--- config.mk ---
export PLATFORM = asap7
export DESIGN_NAME = alu_mc
export DESIGN_NICKNAME = d
export VERILOG_FILES = /design/src/rtl/alu_mc.sv
export SDC_FILE = /design/constraint.sdc
export NUM_CORES = 1
export LEC_CHECK = 0
export BUFFER_PORTS_ARGS = -buffer_cell BUFx4_ASAP7_75t_R
export CAP_MARGIN = 20
export CORE_ASPECT_RATIO = 1.25
export CORE_MARGIN = 1
export CORE_UTILIZATION = 54
export CORNER = BC
export DETAILED_ROUTE_END_ITERATION = 12
export HOLD_SLACK_MARGIN = 5.0
export PLACE_DENSITY = 0.79
export REMOVE_ABC_BUFFERS = 1
export SLEW_MARGIN = 20
export SYNTH_ARGS = -nofsm -noshare
export SYNTH_HDL_FRONTEND = slang
export SYNTH_SLANG_ARGS = --single-unit
export TNS_END_PERCENT = 1
--- constraint.sdc ---
# times in ps, capacitances in fF
create_clock -name Clk -period 330 [get_ports Clk]
set_input_delay 16.5 -clock Clk [delete_from_list [all_inputs] [get_ports Clk]]
set_output_delay 16.5 -clock Clk [all_outputs]
set_load 2 [all_outputs]
--- src/rtl/alu_mc.sv ---
// alu_mc: multi-cycle ALU with a start/busy/done handshake and flags that
// persist between instructions so carries can be chained across words.
// Single-cycle ops resolve on the launch edge. Shifts step one bit per cycle,
// and MUL is an unsigned shift-add over WIDTH cycles.
module alu_mc #(
  parameter int WIDTH = 8,
  parameter int SHW   = $clog2(WIDTH) + 1
) (
  input  logic             Clk,
  input  logic             Reset,
  input  logic             start,
  input  logic [2:0]       Aluop,
  input  logic [1:0]       mode,
  input  logic [WIDTH-1:0] DatA,
  input  logic [WIDTH-1:0] DatB,
  input  logic [SHW-1:0]   shamt,
  input  logic             use_c,
  input  logic             flag_clr,
  output logic             busy,
  output logic             done,
  output logic [WIDTH-1:0] Rslt,
  output logic [WIDTH-1:0] Rhi,
  output logic             Co,
  output logic             SCo,
  output logic             gt,
  output logic             eq
);

  // state   | meaning
  // IDLE    | waiting for start; also the cycle in which done pulses
  // EXEC    | single-cycle ops; evaluated on the launch edge, no cycle spent here
  // SHIFT   | one bit of SLL/SRL/SRA per cycle, cnt_q steps left
  // MUL     | one shift-add step per cycle, cnt_q steps left
  typedef enum logic [1:0] {S_IDLE, S_EXEC, S_SHIFT, S_MUL} state_t;

  localparam logic [2:0] OP_ADD = 3'b000;
  localparam logic [2:0] OP_XOR = 3'b001;
  localparam logic [2:0] OP_MUL = 3'b011;
  localparam logic [2:0] OP_SHF = 3'b101;
  localparam logic [2:0] OP_CMP = 3'b110;

  localparam logic [1:0] M_SLL = 2'b00;
  localparam logic [1:0] M_NEG = 2'b01;
  localparam logic [1:0] M_SRA = 2'b11;

  state_t state_q, state_d;

  logic [WIDTH-1:0] work_q, work_d;    // shift operand, or MUL multiplier/low product
  logic [WIDTH-1:0] mcand_q, mcand_d;  // MUL multiplicand
  logic [WIDTH-1:0] hi_q, hi_d;        // MUL running high half
  logic [SHW-1:0]   cnt_q, cnt_d;
  logic [1:0]       mode_q, mode_d;
  logic             fill_q, fill_d;    // fill bit for the next shift step (first step only)

  logic [WIDTH-1:0] rslt_q, rslt_d;
  logic [WIDTH-1:0] rhi_q, rhi_d;
  logic             c_q, c_d;
  logic             sc_q, sc_d;
  logic             gt_q, gt_d;
  logic             eq_q, eq_d;
  logic             done_q, done_d;

  logic             is_mul, is_shift, last_step;
  logic             c_cur, sc_cur;
  logic [WIDTH:0]   add_sum;
  logic [WIDTH:0]   mul_sum;
  logic [WIDTH-1:0] shf_next;
  logic             shf_out;

  assign is_mul    = (Aluop == OP_MUL);
  assign is_shift  = (Aluop == OP_SHF) && (mode != M_NEG) && (shamt != '0);
  assign last_step = (cnt_q == SHW'(1));

  // flag_clr takes effect before a same-cycle launch sees the flags
  assign c_cur  = (flag_clr && state_q == S_IDLE) ? 1'b0 : c_q;
  assign sc_cur = (flag_clr && state_q == S_IDLE) ? 1'b0 : sc_q;

  assign add_sum = {1'b0, DatA} + {1'b0, DatB} + (WIDTH+1)'(use_c & c_cur);
  assign mul_sum = {1'b0, hi_q} + (work_q[0] ? {1'b0, mcand_q} : '0);

  // state register
  always_ff @(posedge Clk or posedge Reset) begin
    if (Reset) state_q <= S_IDLE;
    else       state_q <= state_d;
  end

  // next-state: multi-cycle ops leave IDLE, everything else completes in place
  always_comb begin
    state_d = state_q;
    case (state_q)
      S_IDLE: begin
        if (start) begin
          if (is_mul)        state_d = S_MUL;
          else if (is_shift) state_d = S_SHIFT;
        end
      end
      S_SHIFT, S_MUL: if (last_step) state_d = S_IDLE;
      default: state_d = S_IDLE;
    endcase
  end

  // handshake outputs
  always_comb begin
    busy = (state_q == S_SHIFT) || (state_q == S_MUL);
    done = done_q;
  end

  assign Rslt = rslt_q;
  assign Rhi  = rhi_q;
  assign Co   = c_q;
  assign SCo  = sc_q;
  assign gt   = gt_q;
  assign eq   = eq_q;

  // one shift step; SRL and SRA shift right, and SRA replicates the sign bit
  always_comb begin
    shf_out  = work_q[0];
    shf_next = {fill_q, work_q[WIDTH-1:1]};
    case (mode_q)
      M_SLL: begin
        shf_out  = work_q[WIDTH-1];
        shf_next = {work_q[WIDTH-2:0], fill_q};
      end
      M_SRA:   shf_next = {work_q[WIDTH-1], work_q[WIDTH-1:1]};
      default: ;
    endcase
  end

  // datapath next-state: launch, shift/multiply steps, and result publication
  always_comb begin
    work_d  = work_q;
    mcand_d = mcand_q;
    hi_d    = hi_q;
    cnt_d   = cnt_q;
    mode_d  = mode_q;
    fill_d  = fill_q;
    rslt_d  = rslt_q;
    rhi_d   = rhi_q;
    c_d     = c_cur;
    sc_d    = sc_cur;
    gt_d    = gt_q;
    eq_d    = eq_q;
    done_d  = 1'b0;
    case (state_q)
      S_IDLE: begin
        if (start) begin
          mode_d  = mode;
          mcand_d = DatA;
          hi_d    = '0;
          work_d  = is_mul ? DatB : DatA;
          cnt_d   = is_mul ? SHW'(WIDTH) : shamt;
          fill_d  = use_c & ((mode == M_SLL) ? sc_cur : c_cur);
          if (!is_mul && !is_shift) begin
            done_d = 1'b1;
            rhi_d  = '0;
            case (Aluop)
              OP_ADD: begin
                rslt_d = add_sum[WIDTH-1:0];
                c_d    = add_sum[WIDTH];
                gt_d   = (DatA > DatB);
                eq_d   = (DatA == DatB);
              end
              OP_XOR: rslt_d = DatA ^ DatB;
              OP_CMP: begin
                rslt_d = '0;
                gt_d   = (DatA > DatB);
                eq_d   = (DatA == DatB);
              end
              OP_SHF: begin
                if (mode == M_NEG) begin
                  rslt_d = ~DatA + WIDTH'(1);
                  c_d    = (DatA == '0);
                end else begin
                  rslt_d = DatA;
                end
              end
              default: rslt_d = '0;
            endcase
          end
        end
      end
      S_SHIFT: begin
        work_d = shf_next;
        fill_d = 1'b0;
        cnt_d  = cnt_q - SHW'(1);
        if (last_step) begin
          rslt_d = shf_next;
          rhi_d  = '0;
          sc_d   = shf_out;
          done_d = 1'b1;
        end
      end
      S_MUL: begin
        hi_d   = mul_sum[WIDTH:1];
        work_d = {mul_sum[0], work_q[WIDTH-1:1]};
        cnt_d  = cnt_q - SHW'(1);
        if (last_step) begin
          rslt_d = {mul_sum[0], work_q[WIDTH-1:1]};
          rhi_d  = mul_sum[WIDTH:1];
          c_d    = |mul_sum[WIDTH:1];
          done_d = 1'b1;
        end
      end
      default: ;
    endcase
  end

  // datapath and flag registers; reset discards any operation in flight
  always_ff @(posedge Clk or posedge Reset) begin
    if (Reset) begin
      work_q  <= '0;
      mcand_q <= '0;
      hi_q    <= '0;
      cnt_q   <= '0;
      mode_q  <= '0;
      fill_q  <= 1'b0;
      rslt_q  <= '0;
      rhi_q   <= '0;
      c_q     <= 1'b0;
      sc_q    <= 1'b0;
      gt_q    <= 1'b0;
      eq_q    <= 1'b0;
      done_q  <= 1'b0;
    end else begin
      work_q  <= work_d;
      mcand_q <= mcand_d;
      hi_q    <= hi_d;
      cnt_q   <= cnt_d;
      mode_q  <= mode_d;
      fill_q  <= fill_d;
      rslt_q  <= rslt_d;
      rhi_q   <= rhi_d;
      c_q     <= c_d;
      sc_q    <= sc_d;
      gt_q    <= gt_d;
      eq_q    <= eq_d;
      done_q  <= done_d;
    end
  end

endmodule
--- asap7_excerpts/config.mk ---
# From asap7/config.mk (excerpt)
# A value set with ?= is a default, which the design's own settings replace.
export DONT_USE_CELLS          = *x1p*_ASAP7* *xp*_ASAP7*
export DONT_USE_CELLS          += SDF* ICG*
export MIN_ROUTING_LAYER       ?= M2
export MIN_CLK_ROUTING_LAYER   ?= M4
export MAX_ROUTING_LAYER       ?= M7
--- asap7_excerpts/tech.lef ---
# From asap7/lef/asap7_tech_1x_201209.lef (excerpt)
LAYER M1
  TYPE ROUTING ;
  DIRECTION VERTICAL ;
  PITCH 0.036 ;
  WIDTH 0.018 ;
END M1
LAYER M2
  TYPE ROUTING ;
  DIRECTION HORIZONTAL ;
  WIDTH 0.018 ;
  PITCH 0.045 0.036 ;
END M2
LAYER M3
  TYPE ROUTING ;
  DIRECTION VERTICAL ;
  PITCH 0.036 ;
  WIDTH 0.018 ;
END M3
LAYER M4
  TYPE ROUTING ;
  DIRECTION HORIZONTAL ;
  PITCH 0.048 ;
  WIDTH 0.024 ;
END M4
LAYER M5
  TYPE ROUTING ;
  DIRECTION VERTICAL ;
  PITCH 0.048 ;
  WIDTH 0.024 ;
END M5
LAYER M6
  TYPE ROUTING ;
  DIRECTION HORIZONTAL ;
  PITCH 0.064 ;
  WIDTH 0.032 ;
END M6
LAYER M7
  TYPE ROUTING ;
  DIRECTION VERTICAL ;
  PITCH 0.064 ;
  WIDTH 0.032 ;
  TYPE ROUTING ;
  DIRECTION VERTICAL ;
END M7
# From asap7/lef/asap7sc7p5t_28_R_1x_220121a.lef (excerpt)
SITE asap7sc7p5t
  CLASS CORE ;
  SIZE 0.054 BY 0.270 ;
END asap7sc7p5t
--- asap7_excerpts/setRC.tcl ---
# From asap7/setRC.tcl (excerpt)
# Resistance in kohm and capacitance in fF, per um of wire. Final timing uses extracted values instead.
set_layer_rc -layer M2 -resistance 4.62311E-02 -capacitance 1.84542E-01
set_layer_rc -layer M3 -resistance 3.63251E-02 -capacitance 1.53955E-01
set_layer_rc -layer M4 -resistance 2.03083E-02 -capacitance 1.89434E-01
set_layer_rc -layer M5 -resistance 1.93005E-02 -capacitance 1.71593E-01
set_layer_rc -layer M6 -resistance 1.18619E-02 -capacitance 1.76146E-01
set_layer_rc -layer M7 -resistance 1.25311E-02 -capacitance 1.47030E-01
set_wire_rc -signal -resistance 3.23151E-02 -capacitance 1.73323E-01
set_wire_rc -clock -resistance 5.13971E-02 -capacitance 1.44549E-01
--- asap7_excerpts/cells.lib ---
/* Excerpt of the cell library that the flow read, with its values unchanged. It holds, for a
   selection of cell families, the type with the most instances after synthesis (run 1). Some cells
   of the worst setup path after synthesis (run 1) are included. Some of that path's arcs have their
   delay table, with only the index points near the path's slews and loads. Where several tables fit
   an arc's edges, the slowest sets its delay; tables that set no delay on this path are left out.
   The other tables are samples, cut to their first index points. All files have the units and
   conditions of the first. Other cells, attributes and tables are omitted. */
/* asap7/lib/NLDM/asap7sc7p5t_AO_RVT_FF_nldm_211120.lib.gz */
library (asap7sc7p5t_AO_RVT_FF_nldm_211120) {
  delay_model : table_lookup;
  capacitive_load_unit (1,ff);
  leakage_power_unit : "1pW";
  time_unit : "1ps";
  voltage_unit : "1V";
  nom_temperature : 0;
  nom_voltage : 0.77;
  operating_conditions (PVT_0P77V_0C) {
    process : 1;
    temperature : 0;
    voltage : 0.77;
  }
  lu_table_template (delay_template_7x7_x1) {
    variable_1 : input_net_transition;
    variable_2 : total_output_net_capacitance;
  }
  cell (AO21x1_ASAP7_75t_R) {
    area : 0.08748;
    leakage_power () {
      value : 82.0151;
    }
    pin (Y) {
      direction : output;
      function : "(A1 * A2) + (B)";
      timing () {
        related_pin : "A2";
        timing_sense : positive_unate;
        timing_type : combinational;
        cell_rise (delay_template_7x7_x1) {
          index_1 ("5, 10, 20, 40");
          index_2 ("0.72, 1.44");
          values ( \
            "12.3905, 14.6609", \
            "13.773, 16.0403", \
            "15.9433, 18.2661", \
            "18.6427, 20.9522" \
          );
        }
      }
    }
    pin (A1) {
      direction : input;
      capacitance : 0.620008;
      rise_capacitance : 0.620008;
      fall_capacitance : 0.611597;
    }
    pin (A2) {
      direction : input;
      capacitance : 0.634173;
      rise_capacitance : 0.634173;
      fall_capacitance : 0.634001;
    }
    pin (B) {
      direction : input;
      capacitance : 0.634463;
      rise_capacitance : 0.626818;
      fall_capacitance : 0.634463;
    }
  }
}
/* asap7/lib/NLDM/asap7sc7p5t_INVBUF_RVT_FF_nldm_220122.lib.gz */
library (asap7sc7p5t_INVBUF_RVT_FF_nldm_211120) {
  cell (INVx1_ASAP7_75t_R) {
    area : 0.04374;
    leakage_power () {
      value : 32.6162;
    }
    pin (Y) {
      direction : output;
      function : "!A";
    }
    pin (A) {
      direction : input;
      capacitance : 0.683716;
      rise_capacitance : 0.683678;
      fall_capacitance : 0.683716;
    }
  }
}
/* asap7/lib/NLDM/asap7sc7p5t_OA_RVT_FF_nldm_211120.lib.gz */
library (asap7sc7p5t_OA_RVT_FF_nldm_211120) {
  cell (OA21x2_ASAP7_75t_R) {
    area : 0.10206;
    leakage_power () {
      value : 118.393;
    }
    pin (Y) {
      direction : output;
      function : "(A1 * B) + (A2 * B)";
    }
    pin (A1) {
      direction : input;
      capacitance : 0.618357;
      rise_capacitance : 0.61012;
      fall_capacitance : 0.618357;
    }
    pin (A2) {
      direction : input;
      capacitance : 0.64849;
      rise_capacitance : 0.64849;
      fall_capacitance : 0.648421;
    }
    pin (B) {
      direction : input;
      capacitance : 0.636321;
      rise_capacitance : 0.636321;
      fall_capacitance : 0.629252;
    }
  }
}
/* asap7/lib/NLDM/asap7sc7p5t_SIMPLE_RVT_FF_nldm_211120.lib.gz */
library (asap7sc7p5t_SIMPLE_RVT_FF_nldm_250407) {
  lu_table_template (delay_template_7x7) {
    variable_1 : input_net_transition;
    variable_2 : total_output_net_capacitance;
  }
  cell (AND3x1_ASAP7_75t_R) {
    area : 0.08748;
    pin (Y) {
      direction : output;
      function : "(A * B * C)";
      timing () {
        related_pin : "B";
        timing_sense : positive_unate;
        timing_type : combinational;
        cell_fall (delay_template_7x7) {
          index_1 ("5, 10, 20");
          index_2 ("2.88, 5.76");
          values ( \
            "16.2732, 23.0114", \
            "17.9346, 24.6822", \
            "20.6945, 27.4595" \
          );
        }
      }
    }
    pin (A) {
      direction : input;
      capacitance : 0.653322;
      rise_capacitance : 0.652422;
      fall_capacitance : 0.653322;
    }
    pin (B) {
      direction : input;
      capacitance : 0.612447;
      rise_capacitance : 0.612447;
      fall_capacitance : 0.601276;
    }
    pin (C) {
      direction : input;
      capacitance : 0.645417;
      rise_capacitance : 0.645417;
      fall_capacitance : 0.633478;
    }
  }
  cell (FAx1_ASAP7_75t_R) {
    area : 0.20412;
    pin (CON) {
      direction : output;
      function : "(!A * !B) + (!A * !CI) + (!B * !CI)";
      timing () {
        related_pin : "CI";
        timing_sense : negative_unate;
        timing_type : combinational;
        when : "(!A * B)";
        cell_rise (delay_template_7x7) {
          index_1 ("5, 10, 20");
          index_2 ("1.44, 2.88, 5.76");
          values ( \
            "17.357, 24.9282, 39.8634", \
            "18.8075, 26.4331, 41.4159", \
            "21.8717, 29.5052, 44.5427" \
          );
        }
      }
    }
    pin (SN) {
      direction : output;
      function : "(A * B * !CI) + (A * !B * CI) + (!A * B * CI) + (!A * !B * !CI)";
    }
    pin (A) {
      direction : input;
      capacitance : 2.04328;
      rise_capacitance : 2.04328;
      fall_capacitance : 2.0414;
    }
    pin (B) {
      direction : input;
      capacitance : 2.24198;
      rise_capacitance : 2.23871;
      fall_capacitance : 2.24198;
    }
    pin (CI) {
      direction : input;
      capacitance : 1.65129;
      rise_capacitance : 1.64904;
      fall_capacitance : 1.65129;
    }
  }
  cell (NAND2x1_ASAP7_75t_R) {
    area : 0.08748;
    cell_leakage_power : 73.0228;
    leakage_power () {
      value : 73.0228;
    }
    pin (Y) {
      direction : output;
      function : "(!A) + (!B)";
    }
    pin (A) {
      direction : input;
      capacitance : 1.07898;
      rise_capacitance : 1.07898;
      fall_capacitance : 1.04531;
    }
    pin (B) {
      direction : input;
      capacitance : 1.08055;
      rise_capacitance : 1.07894;
      fall_capacitance : 1.08055;
    }
  }
  cell (OR3x1_ASAP7_75t_R) {
    area : 0.08748;
    pin (Y) {
      direction : output;
      function : "(A) + (B) + (C)";
      timing () {
        related_pin : "C";
        timing_sense : positive_unate;
        timing_type : combinational;
        cell_fall (delay_template_7x7) {
          index_1 ("10, 20, 40");
          index_2 ("1.44, 2.88, 5.76");
          values ( \
            "23.1986, 27.4568, 34.8433", \
            "24.8895, 29.1497, 36.5426", \
            "27.5249, 31.9081, 39.4055" \
          );
        }
      }
    }
    pin (A) {
      direction : input;
      capacitance : 0.653695;
      rise_capacitance : 0.653695;
      fall_capacitance : 0.652467;
    }
    pin (B) {
      direction : input;
      capacitance : 0.613187;
      rise_capacitance : 0.60146;
      fall_capacitance : 0.613187;
    }
    pin (C) {
      direction : input;
      capacitance : 0.646268;
      rise_capacitance : 0.633163;
      fall_capacitance : 0.646268;
    }
  }
}
/* asap7/lib/NLDM/asap7sc7p5t_SEQ_RVT_FF_nldm_220123.lib */
library (asap7sc7p5t_SEQ_RVT_FF_nldm_220123) {
  power_lut_template (passive_power_template_7x1) {
    variable_1 : input_transition_time;
  }
  cell (DFFASRHQNx1_ASAP7_75t_R) {
    area : 0.37908;
    leakage_power () {
      value : 190.671;
    }
    pin (QN) {
      direction : output;
      function : "IQN";
    }
    pin (CLK) {
      direction : input;
      capacitance : 0.503152;
      rise_capacitance : 0.503152;
      fall_capacitance : 0.502958;
      internal_power () {
        when : "(!D * !RESETN * !SETN * !QN)";
        rise_power (passive_power_template_7x1) {
          index_1 ("5, 10, 20");
          values ( \
            "0.3345, 0.32966, 0.324972" \
          );
        }
      }
    }
    pin (D) {
      direction : input;
      capacitance : 0.623429;
      rise_capacitance : 0.623429;
      fall_capacitance : 0.620511;
    }
    pin (RESETN) {
      direction : input;
      capacitance : 0.802909;
      rise_capacitance : 0.802909;
      fall_capacitance : 0.800303;
    }
    pin (SETN) {
      direction : input;
      capacitance : 1.16446;
      rise_capacitance : 1.16211;
      fall_capacitance : 1.16446;
    }
    ff (IQN,IQNN) {
      clear : "!SETN";
      clocked_on : "CLK";
      next_state : "!D";
      preset : "!RESETN";
    }
  }
}
; ---- The excerpt's cells in the synthesized netlist (run 1)
[synth_cells_by_type]
columns = lib_cell, n, area_um2
row1 = INVx1, 58, 2.537
row2 = DFFASRHQNx1, 54, 20.470
row3 = AO21x1, 40, 3.499
row4 = OA21x2, 39, 3.980
row5 = NAND2x1, 32, 2.799
row6 = OR3x1, 31, 2.712
row7 = AND3x1, 17, 1.487
row8 = FAx1, 4, 0.816
row9 = types not in the excerpt (32), 201, 23.372
row10 = total, 476, 61.673

; ---- Slew, load and delay along the worst setup path after synthesis (run 1)
; OpenSTA, ideal clock, no wires.
[synth_path_start]
kind = register to register
launch_clock_arrival_ps = 0.0
[synth_arcs]
columns = lib_cell, arc, edge_in_out, in_slew_ps, fanout, load_cap_fF, cell_delay_ps, t_out_ps
row1 = DFFASRHQNx1, CLK->QN, rise->fall, 0.0, 3, 1.84, 40.6, 40.6
row2 = BUFx2, A->Y, fall->fall, 21.2, 10, 6.60, 25.5, 66.1
row3 = AND3x1, B->Y, fall->fall, 19.5, 5, 3.64, 22.3, 88.5
row4 = OR3x1, C->Y, fall->fall, 20.0, 1, 1.65, 25.5, 114.0
row5 = FAx1, CI->CON, fall->rise, 13.6, 2, 1.65, 21.0, 135.0
row6 = MAJx2, C->Y, rise->rise, 36.4, 2, 2.29, 24.1, 159.1
row7 = FAx1, CI->CON, rise->fall, 11.7, 2, 2.18, 19.1, 178.2
row8 = MAJx2, C->Y, fall->fall, 30.1, 2, 1.11, 24.7, 202.9
row9 = AND2x2, B->Y, fall->fall, 8.1, 1, 0.61, 13.7, 216.5
row10 = OR3x1, B->Y, fall->fall, 5.3, 1, 1.08, 20.6, 237.1
row11 = XOR2x2, B->Y, fall->rise, 10.4, 1, 0.52, 23.8, 260.9
row12 = AO32x1, A3->Y, rise->rise, 6.3, 1, 0.63, 17.0, 277.9
row13 = AO21x1, A2->Y, rise->rise, 10.0, 1, 0.63, 13.5, 291.4
row14 = AO21x1, A2->Y, rise->rise, 7.6, 1, 0.62, 12.8, 304.2
[synth_capture]
t_arrival_ps = 304.2
required_time_ps = 315.3
path_slack_ps = 11.0

==> results of run 1 <==
-- cell families after synthesis --
family | Yosys count
other cells | 1
buf+inv | 86
simple gates | 143
flops | 54
fa+ha+maj | 14
compound gates | 149
xor+xnor | 29
-- sequential cells by signal (all words and copies together) (netlist names) --
signal,count
Co,1
Rhi,8
Rslt,8
SCo,1
cnt_q,4
done,1
eq,1
fill_q,1
gt,1
hi_q,8
mcand_q,8
mode_q,2
state_q,2
work_q,8
-- worst max-delay path, cell delays in order, from the launching register on --
cell and delay (ps):
DFFASRHQNx1 57, OR4x1 33, MAJx2 28, NAND2x1 15
FAx1 26, OR2x2 25, MAJx2 19, OA22x2 22
MAJx2 20, OA211x2 24, INVx1 10, OR4x1 13
AO32x1 18
-- synth_stat cells, types with 12 or more instances --
master       number
OR3x1            31
NAND2x1          32
OAI21x1          13
AO21x1           40
OAI22x1          12
AND2x2           15
DFFASRHQNx1      54
AND3x1           17
BUFx2            19
INVx1            58
OR2x2            18
OA211x2          13
OA21x2           39
XNOR2x2          22
NOR2x1           15
-- power by group --
| group | total (mW) | leakage (nW) | switching, mW | internal, mW |
|---|---|---|---|---|
| logic | 0.973 | 33.7 | 0.469 | 0.505 |
| clock network | 0.124 | 0.516 | 0.0781 | 0.0460 |
| registers | 0.483 | 6.04 | 0.116 | 0.367 |
| total | 1.58 | 40.3 | 0.662 | 0.918 |
-- cells in the final DEF, fill, tap and decap left out, types with 18 or more instances in the layout --
cell and count:
NAND2x1 32, OA21x2 39, OR3x1 31, OR2x2 18, BUFx2 22, AO21x1 40, DFFASRHQNx1 54, TIEHIx1 54
INVx1 58, XNOR2x2 22, BUFx4 56
-- worst paths after layout --
check	from	to	slack, ps	depth (start not counted)
worst max-delay path	mcand_q[0]	Co	6	12
worst min-delay path	DatA[7]	mcand_q[7]	6	3
worst max register to register	mcand_q[0]	Co	6	12
worst min register to register	Rhi[2]	Rhi[2]	38	1
max in group asynchronous	Reset	work_q[7]	282	5
min in group asynchronous	Reset	done	15	5
-- through the flow --
step           setup slack (ps)  TNS, ps  utilization, %
4_1_cts                    7.70        0            65.7
2_1_floorplan             -25.3    -89.6               -
3_5_place_dp               10.9        0            63.8
3_3_place_gp               17.2        0            63.8
6_report                   5.80        0            65.8
5_1_grt                   0.561        0            65.8
-- layer usage --
layer	up-vias	GRT usage, %	part of all wire [%]
M1	1809	-	-
M7	-	0	0
M4	27	2.02	9.2
M6	0	0	0
M5	0	2.32	2.5
M3	291	22.1	54
M2	2656	21.8	34
-- layout make-up --
class                   instances  area share (%)
clock buffers                   7           0.904
clock inverters                 1           0.100
inverters                      59            3.58
multi-input cells             335            50.2
flip-flops and latches         54            28.2
well taps                      86            3.46
tie cells                      54            3.25
repair buffers                 80            10.3
-- repair_timing --
| item | 4_1_cts | 5_1_grt |
|---|---|---|
| hold buffers | 19 | 1 |
| endpoints found under the hold margin | 69 | 2 |
| setup buffers | 0 | 0 |
==> results.md, run 1 <==
- Actual slew at the worst max-slew pin: 112 ps
- Clock Latency Late Sink: 45 ps
- M3 WL: between 600 and 700 um
- RSZ-0062 raised after global routing: false
- H-tree depth: 2
- Area of the multi-input gates: 36.4 um2
- Slew Limit Fails: 0
- Ys flop type: DFFASRHQNx1
- Placed Area: 70.4 um2
- I/O pin count: 52
- Initial Util: 55.9%
- Worst setup SP type: register
- Worst Clk Skew: 3.65 ps
- DRT Pass-1 Iters: 4
- Xor and xnor area share after synthesis: 7.54%
- GP Congestion: just under 0.6
- Area share of fa/ha/maj cells after synthesis: under 10%
- Max Root-Sink Buffers: 2
- Filler cells: 595
- Final cell count without fillers: about 680
- Core Rows: 43
- M4 WL post-DR: ~120 um
- Leak: 40.3 nW
- DR iter-0 viols: 101
- Worst slew margin: 65.1%
- Clk slew on worst S/H paths: roughly 22 ps
- Share of the synthesized area in the top cell type: 33.2%
- CTS root buf: BUFx4
- Post-CTS sizing: 0
- CTS tree: built
- Register Area: approximately 20 um2
- Crit path kind: reg2reg
- Yosys reg bits: 54
- Largest net degree at the start of global routing: 55
- Placed cells: between 600 and 700
- Die area: 161 um2
- DR vias: 4,783
- Post-synth ARST share: 100%
- # diodes: 0
- Compound-gate portion of the synthesized area: a little over a quarter
- CP Data Required Time: ~360 ps
- Mean post-synth cell area: 0.130 um2
- CP arrival: 356 ps
- Post-Syn Area: 61.7 um2
- Max VDD drop: 6730 uV
- Core area: 110 um2
- Max Fclk: ~3000 MHz
- Power density over cell area: roughly 22,000 mW/mm2
- Count of cell types in the netlist: 40
- Area contributors post-synth: DFFASRHQNx1 (33%), OA21x2 (6.5%), XNOR2x2 (5.7%), AO21x1 (5.7%), NAND2x1 (4.5%)
- Hold crit path type: in2reg
- WL/cell: 1.92 um
- WHS: 6.41 ps
- Top cell type by total area after synthesis: DFFASRHQNx1
- Share of layout cells above drive strength 1: a little under two fifths
- M2 Routed Length: between 400 and 500 um
- All-Layer GR Usage: 9.96%
- Layout area overhead: 17.7%
- # clock sinks: between 50 and 60
- Via-to-Cell Ratio: approximately 7.1
- Remaining Overflow, GRT: 0
- Final Critical Period: ~320 ps
- Die Height: between 10 and 15 um
- Port bufs: 51
- Final wirelength: 1300 um
- Tcrit/Tclk final: 98.2%
- Die width: ~12 um
- DRC errors left: 0
- Crit. End Element: register
- Simple-Gate Fraction of Synth Area: about 21%
- Main combinational cell family by area after synthesis: compound AO/OA/AOI/OAI gates
- First-pass GRT wire length: 2090 um
- Detail Placement HPWL: 1010 um
- Final hold viol count: 0
- Status: finished clean
- Register area share after synthesis: 33.2%
- Synth warnings: 1
- CTS buffer count: 5
- Crit path max fanout: 5
- Tot Pwr: 1.58 mW
- Design area: 72.6 um2
- Fin nets: 623
- Max_cap viols: 0
- Vias in the first global route: 4,399
- Cells after Synth: 476
- ANT nets after route: 0
- Setup violations, final: 0
(Power assumes the default switching activity.)
==> run 2: changes to the inputs <==
- CELL_PAD_IN_SITES_DETAIL_PLACEMENT: unset -> 2
- CELL_PAD_IN_SITES_GLOBAL_PLACEMENT: unset -> 2
- CORE_UTILIZATION: 54 -> 36
- GPL_TIMING_DRIVEN: unset -> 0
- PLACE_DENSITY: 0.79 -> unset
- PLACE_DENSITY_LB_ADDON: unset -> 0.1
==> run 2 against run 1 <==
Against the previous run:
- hold slack about the same
- critical path depth unchanged
- clock power up 6%
- clock skew down 0.14 ps
- sequential power about the same
- die area up 41%
- maximum frequency down 1.4%
- sequential share of layout area down 0.77 points
- setup slack worse by 4.5 ps
- critical endpoint unchanged
- largest power group unchanged
==> results.md, run 2 (synthesis results as in run 1) <==
- Crit path max fanout: 5
- Fin nets: between 600 and 700
- DR iter-0 viols: between 100 and 150
- Crit. End Element: register
- FF-to-FF path depth: 12
- Share of layout cells above drive strength 1: 39.6%
- CP arrival: 362 ps
- Port bufs: 51
- Max_cap viols: 0
- Crit path kind: reg2reg
- # diodes: 0
- WHS: around 6.4 ps
- WHS Path Cells: 3
- Die area: 228 um2
- CTS tree: built
- Die width: 13.7 um
- I/O pin count: 52
- Slew Limit Fails: 0
- Largest net degree at the start of global routing: 31
- Worst slew margin: about two fifths
- Final Util: 44.7%
- DR vias: 4,802
- All-Layer GR Usage: approximately 8.8%
- Setup ws final: 1.30 ps
- CTS root buf: BUFx4
- Seq pwr share: between 20% and 30%
- Remaining Overflow, GRT: 0
- Power density over cell area: 21,900 mW/mm2
- Terminus of the critical flop-to-flop path: Co
- CP Data Required Time: 364 ps
- DRC errors left: 0
- Leak: around 42 nW
- Worst reg-to-reg setup slack: 1 ps
- Int Power: 0.948 mW
- Tcrit/Tclk final: 99.6%
- Switching Fraction: 42.1%
- Worst R2R Start: work_q[0]
- M2 Routed Length: 610 um
- CTS buffer count: 5
- Dpl ws: -70.5 ps
- Final hold viol count: 0
- Detail Placement HPWL: 1220 um
- First-pass GRT wire length: about 2600 um
- Layout area overhead: 20.9%
- Sw Pwr: between 0.6 and 0.7 mW
- Final wirelength: ~1600 um
- Min-Delay Endpoint: mcand_q[6]
- # clock sinks: 54
- M4 WL post-DR: 62 um
- Max VDD drop: 3830 uV
- Via-to-Cell Ratio: between 6 and 7
- Initial Util: 36.9%
- WL/cell: 2.29 um
- H-tree depth: 2
- Core Rows: 53
- Clock Latency Late Sink: 46 ps
- Hold Startpoint: DatA[6]
- Worst Clk Skew: 3.52 ps
- Max Root-Sink Buffers: 2
- Setup violations, final: 0
- Clock power share: around 8.0%
- Placed cells: 660
- Actual slew at the worst max-slew pin: approximately 200 ps
- Worst setup SP type: register
- Vias in the first global route: 4,830
- Core area: 167 um2
- Max Fclk: approximately 3000 MHz
- Combinational group share of total power: 62.6%
- Final Critical Period: 329 ps
- DRT Pass-1 Iters: 3
- Hold crit path type: in2reg
- RSZ-0062 raised after global routing: true
- M3 WL: 913 um
- Die Height: 16.6 um
- ANT nets after route: 0
- GP Congestion: 0.539
- Status: finished clean
- Clk slew on worst S/H paths: 23 ps
- Final cell count without fillers: between 700 and 800
- Most frequent cells in the layout: INVx1 (56), BUFx4 (56), DFFASRHQNx1 (54), TIEHIx1 (54), AO21x1 (40)
## run 2: how the worst max path moves through the flow
stage | cells past startpoint | start | endpoint | slack [ps]
after floorplan | 12 | state_q[1] | Rslt[7] | -25
after global placement | 12 | state_q[1] | Rslt[7] | -70
after detailed placement | 12 | state_q[1] | Rslt[7] | -71
after CTS | 12 | hi_q[0] | Co | -1
after global routing | 12 | work_q[0] | Co | -7
final | 12 | work_q[0] | Co | 1
## run 2: area by class of cell
| type | count | area [um2] |
|---|---|---|
| tap | 106 | 3.09 |
| tie | 54 | 2.36 |
| multi-input combinational | 335 | 36.4 |
| inverter | 59 | 2.62 |
| sequential | 54 | 20.5 |
| timing repair buffer | 93 | 8.89 |
| clock buffer | 6 | 0.583 |
| fill | 1101 | 92.3 |
| clock inverter | 2 | 0.160 |
## run 2: stage by stage
step	setup TNS (ps)	instance area (um2)	total power, mW
6_report	0	74.6	1.64
4_1_cts	-1.24	74.0	1.63
5_1_grt	-19.2	74.6	1.70
2_1_floorplan	-89.6	61.8	1.26
3_3_place_gp	-753	70.1	1.44
3_5_place_dp	-782	70.5	1.45
## run 2: routing by layer
layer / share of wire (%) / global-route usage [%] / up-vias
M1: - / - / 1835
M2: 38 / 17.6 / 2766
M3: 56 / 21.0 / 169
M4: 3.8 / 1.42 / 32
M5: 2.5 / 1.89 / 0
M6: 0 / 0 / 0
M7: 0 / 0 / -
## run 2: critical path, cell delays in order, from the launching register on
cell and delay (ps):
DFFASRHQNx1 55, OR4x1 32, MAJx2 28, NAND2x1 15, FAx1 27, OR2x2 25
MAJx2 19, OA22x2 23, MAJx2 21, OA211x2 24, INVx1 10, OR4x1 15
AO32x1 19
## run 2: what timing repair did
| action | in CTS | in global routing |
|---|---|---|
| endpoints found under the setup margin | 19 | 4 |
| hold buffers | 22 | 1 |
| hold endpoints to repair | 39 | 1 |
| setup buffers | 12 | 6 |
| gates resized for setup | 2 | 0 |
## run 2: power groups by stage
| stage | sequential (mW) | combinational [mW] | clock (mW) |
|---|---|---|---|
| floorplan | 0.504 | 0.760 | 0 |
| global placement | 0.527 | 0.915 | 0 |
| detailed placement | 0.528 | 0.927 | 0 |
| CTS | 0.484 | 1.01 | 0.133 |
| global route | 0.491 | 1.07 | 0.140 |
| finish | 0.482 | 1.02 | 0.131 |
==> run 3: changes to the inputs <==
- ABC_AREA: unset -> 1
- CORE_UTILIZATION: 36 -> 35
==> run 3 against run 2 <==
Against the previous run:
- flip-flop and latch count unchanged
- maximum frequency increased by 3.2%
- synthesized cell count rose by 7.8%
- critical path type unchanged
- largest power group unchanged
==> results.md, run 3 <==
- DRT Pass-1 Iters: 4
- Max VDD drop: between 2000 and 3000 uV
- Die area: roughly 240 um2
- Via-to-Cell Ratio: between 6 and 7
- Layout area overhead: 20.2%
- # diodes: 0
- Worst slew margin: 31.4%
- Worst setup startpoint: state_q[0]
- Count of cell types in the netlist: 43
- CP cell instances: NAND2x2 -> INVx2 -> AOI21x1 -> NAND2x1 -> FAx1 -> MAJx2 -> FAx1 -> INVx1 -> AND3x1 -> NOR3x1 -> OAI21x1 -> OAI21x1 -> AOI21x1
- Remaining Overflow, GRT: 0
- Worst setup SP type: register
- CP max stage cell: DFFASRHQNx1
- Slew Limit Fails: 0
- Hold crit path type: in2reg
- Crit path kind: reg2reg
- Port bufs: 51
- H-tree depth: 2
- Vias in the first global route: between 4,000 and 5,000
- Final cell count without fillers: 754
- Final wirelength: about 1700 um
- Max_cap viols: 0
- Max Fclk: about 3100 MHz
- Yosys reg bits: 54
- Commonest non-fill, non-tap cell in the layout: INVx1
- CTS root buf: BUFx4
- # clock sinks: 54
- ANT nets after route: 0
- Core area: 178 um2
- RSZ-0062 raised after global routing: true
- Placed Area: between 70 and 80 um2
- Post-Syn Area: 63.5 um2
- I/O pin count: 52
- Worst Clk Skew: about 5.1 ps
- Post-synth ARST share: 100%
- Actual slew at the worst max-slew pin: 219 ps
- Synth cell count leaders: INVx1 (88), AO21x1 (63), DFFASRHQNx1 (54)
- Placed cells: 710
- Synth warnings: 1
- WL/cell: about 2.2 um
- DR vias: 4,784
- Terminus of the critical flop-to-flop path: Rslt[7]
- Status: finished clean
- Design area: about 76 um2
- All-Layer GR Usage: 8.93%
- Leak: 41.1 nW
- Ys flop type: DFFASRHQNx1
- Final hold viol count: 0
- GP Congestion: 0.540
- Count leader, synth: INVx1
- Tot Pwr: 1.49 mW
- Worst reg-to-reg setup slack: 12 ps
- Tcrit/Tclk final: 96.5%
- FF-to-FF path depth: 13
- Final Critical Period: 318 ps
- CP Data Required Time: roughly 360 ps
- CTS tree: built
- Top cell type by total area after synthesis: DFFASRHQNx1
- Clk slew on worst S/H paths: 26 ps
- Setup violations, final: 0
- Clock Latency Late Sink: ~48 ps
- Max Root-Sink Buffers: 2
- Die width: approximately 14 um
- Crit path max fanout: 7
- Initial Util: between 30% and 40%
- Register area share after synthesis: 32.2%
- Largest net degree at the start of global routing: 32
- Cells after Synth: 513
- Max stage delay on crit path: between 60 and 70 ps
- DR iter-0 viols: 63
- End of the critical path: Rslt[7]
- Power density over cell area: 19,600 mW/mm2
- DRC errors left: 0
- Core Rows: 55
- Fin nets: between 600 and 700
- CP arrival: 351 ps
- First-pass GRT wire length: around 2600 um
- Share of layout cells above drive strength 1: 30.6%
- Crit. End Element: register
- Share of the synthesized area in the top cell type: 32.2%
- Most frequent cells in the layout: INVx1 (86), AO21x1 (63), BUFx4 (56), DFFASRHQNx1 (54), TIEHIx1 (54)
- Detail Placement HPWL: 1340 um
- Mean post-synth cell area: 0.124 um2
- Die Height: 17.1 um
- CTS buffer count: 5
- Worst R2R Start: state_q[0]
- Area contributors post-synth: DFFASRHQNx1 (32%), AO21x1 (8.7%), NOR2x1 (7.3%), INVx1 (6.1%), OAI21x1 (5.7%)
[run 3: area by class of cell]
| type | instances | area [um2] |
|---|---|---|
| tie | 54 | 2.36 |
| multi-input combinational | 347 | 36.9 |
| sequential | 54 | 20.5 |
| tap | 110 | 3.21 |
| inverter | 93 | 4.27 |
| timing repair buffer | 89 | 8.47 |
| fill | 1206 | 102 |
| clock inverter | 1 | 0.0875 |
| clock buffer | 6 | 0.583 |
[run 3: power breakdown]
part | switching (mW) | internal (mW)
combinational | 0.493 | 0.414
sequential | 0.101 | 0.361
clock | 0.0813 | 0.0426
total | 0.675 | 0.818
[run 3: layer usage]
layer / GRT usage, % / up-vias / wire length, um
M1: - / 1884 / -
M2: 17.4 / 2715 / 595
M3: 21.7 / 149 / 978
M4: 1.52 / 36 / 72
M5: 2.12 / 0 / 46
M6: 0 / 0 / 0
M7: 0 / - / 0
[run 3: logic make-up after synthesis]
logic type	count (synthesis)	synth area share [%]
buffers and inverters	111	9.71
flip-flops	54	32.2
other	1	0.0689
adder cells (fa/ha/maj)	9	2.32
AND/OR/NAND/NOR	148	22.5
XOR/XNOR	18	4.55
AO/OA/AOI/OAI	172	28.6
[run 3: worst min-delay path by stage]
| stage | slack (ps) | from | cells after the start | end |
|---|---|---|---|---|
| 2_1_floorplan | 19 | DatA[3] | 1 | mcand_q[3] |
| 3_3_place_gp | 38 | work_q[1] | 1 | work_q[1] |
| 3_5_place_dp | 38 | work_q[1] | 1 | work_q[1] |
| 4_1_cts | 5 | DatA[3] | 3 | mcand_q[3] |
| 5_1_grt | 5 | DatA[2] | 3 | mcand_q[2] |
| 6_report | 7 | DatA[2] | 3 | mcand_q[2] |
[run 3: what timing repair did]
action / CTS / global route
setup buffers: 2 / 7
setup endpoints to repair: 37 / 4
endpoints found under the hold margin: 42 / 1
hold buffers: 27 / 1
resized for setup: 1 / 1
pin swaps: 1 / 1
[run 3: stage by stage]
step	setup TNS [ps]	utilization (%)	worst slack [ps]	hold slack, ps
floorplan	-178	-	-24.6	19.4
global placement	-1462	40.6	-94.5	38.1
detailed placement	-1563	40.8	-97.6	38.4
CTS	-3.46	42.4	-3.46	5.23
global route	-1.34	42.9	-1.34	5.19
finish	0	42.9	11.5	6.95
[run 3: worst max-delay path, delay by kind of cell (launching register included)]
family	cells	cell delay [ps]
adder cells (fa/ha/maj)	3	77
AO/OA/AOI/OAI	4	55
buffers and inverters	2	32
flip-flops	1	61
AND/OR/NAND/NOR	4	78
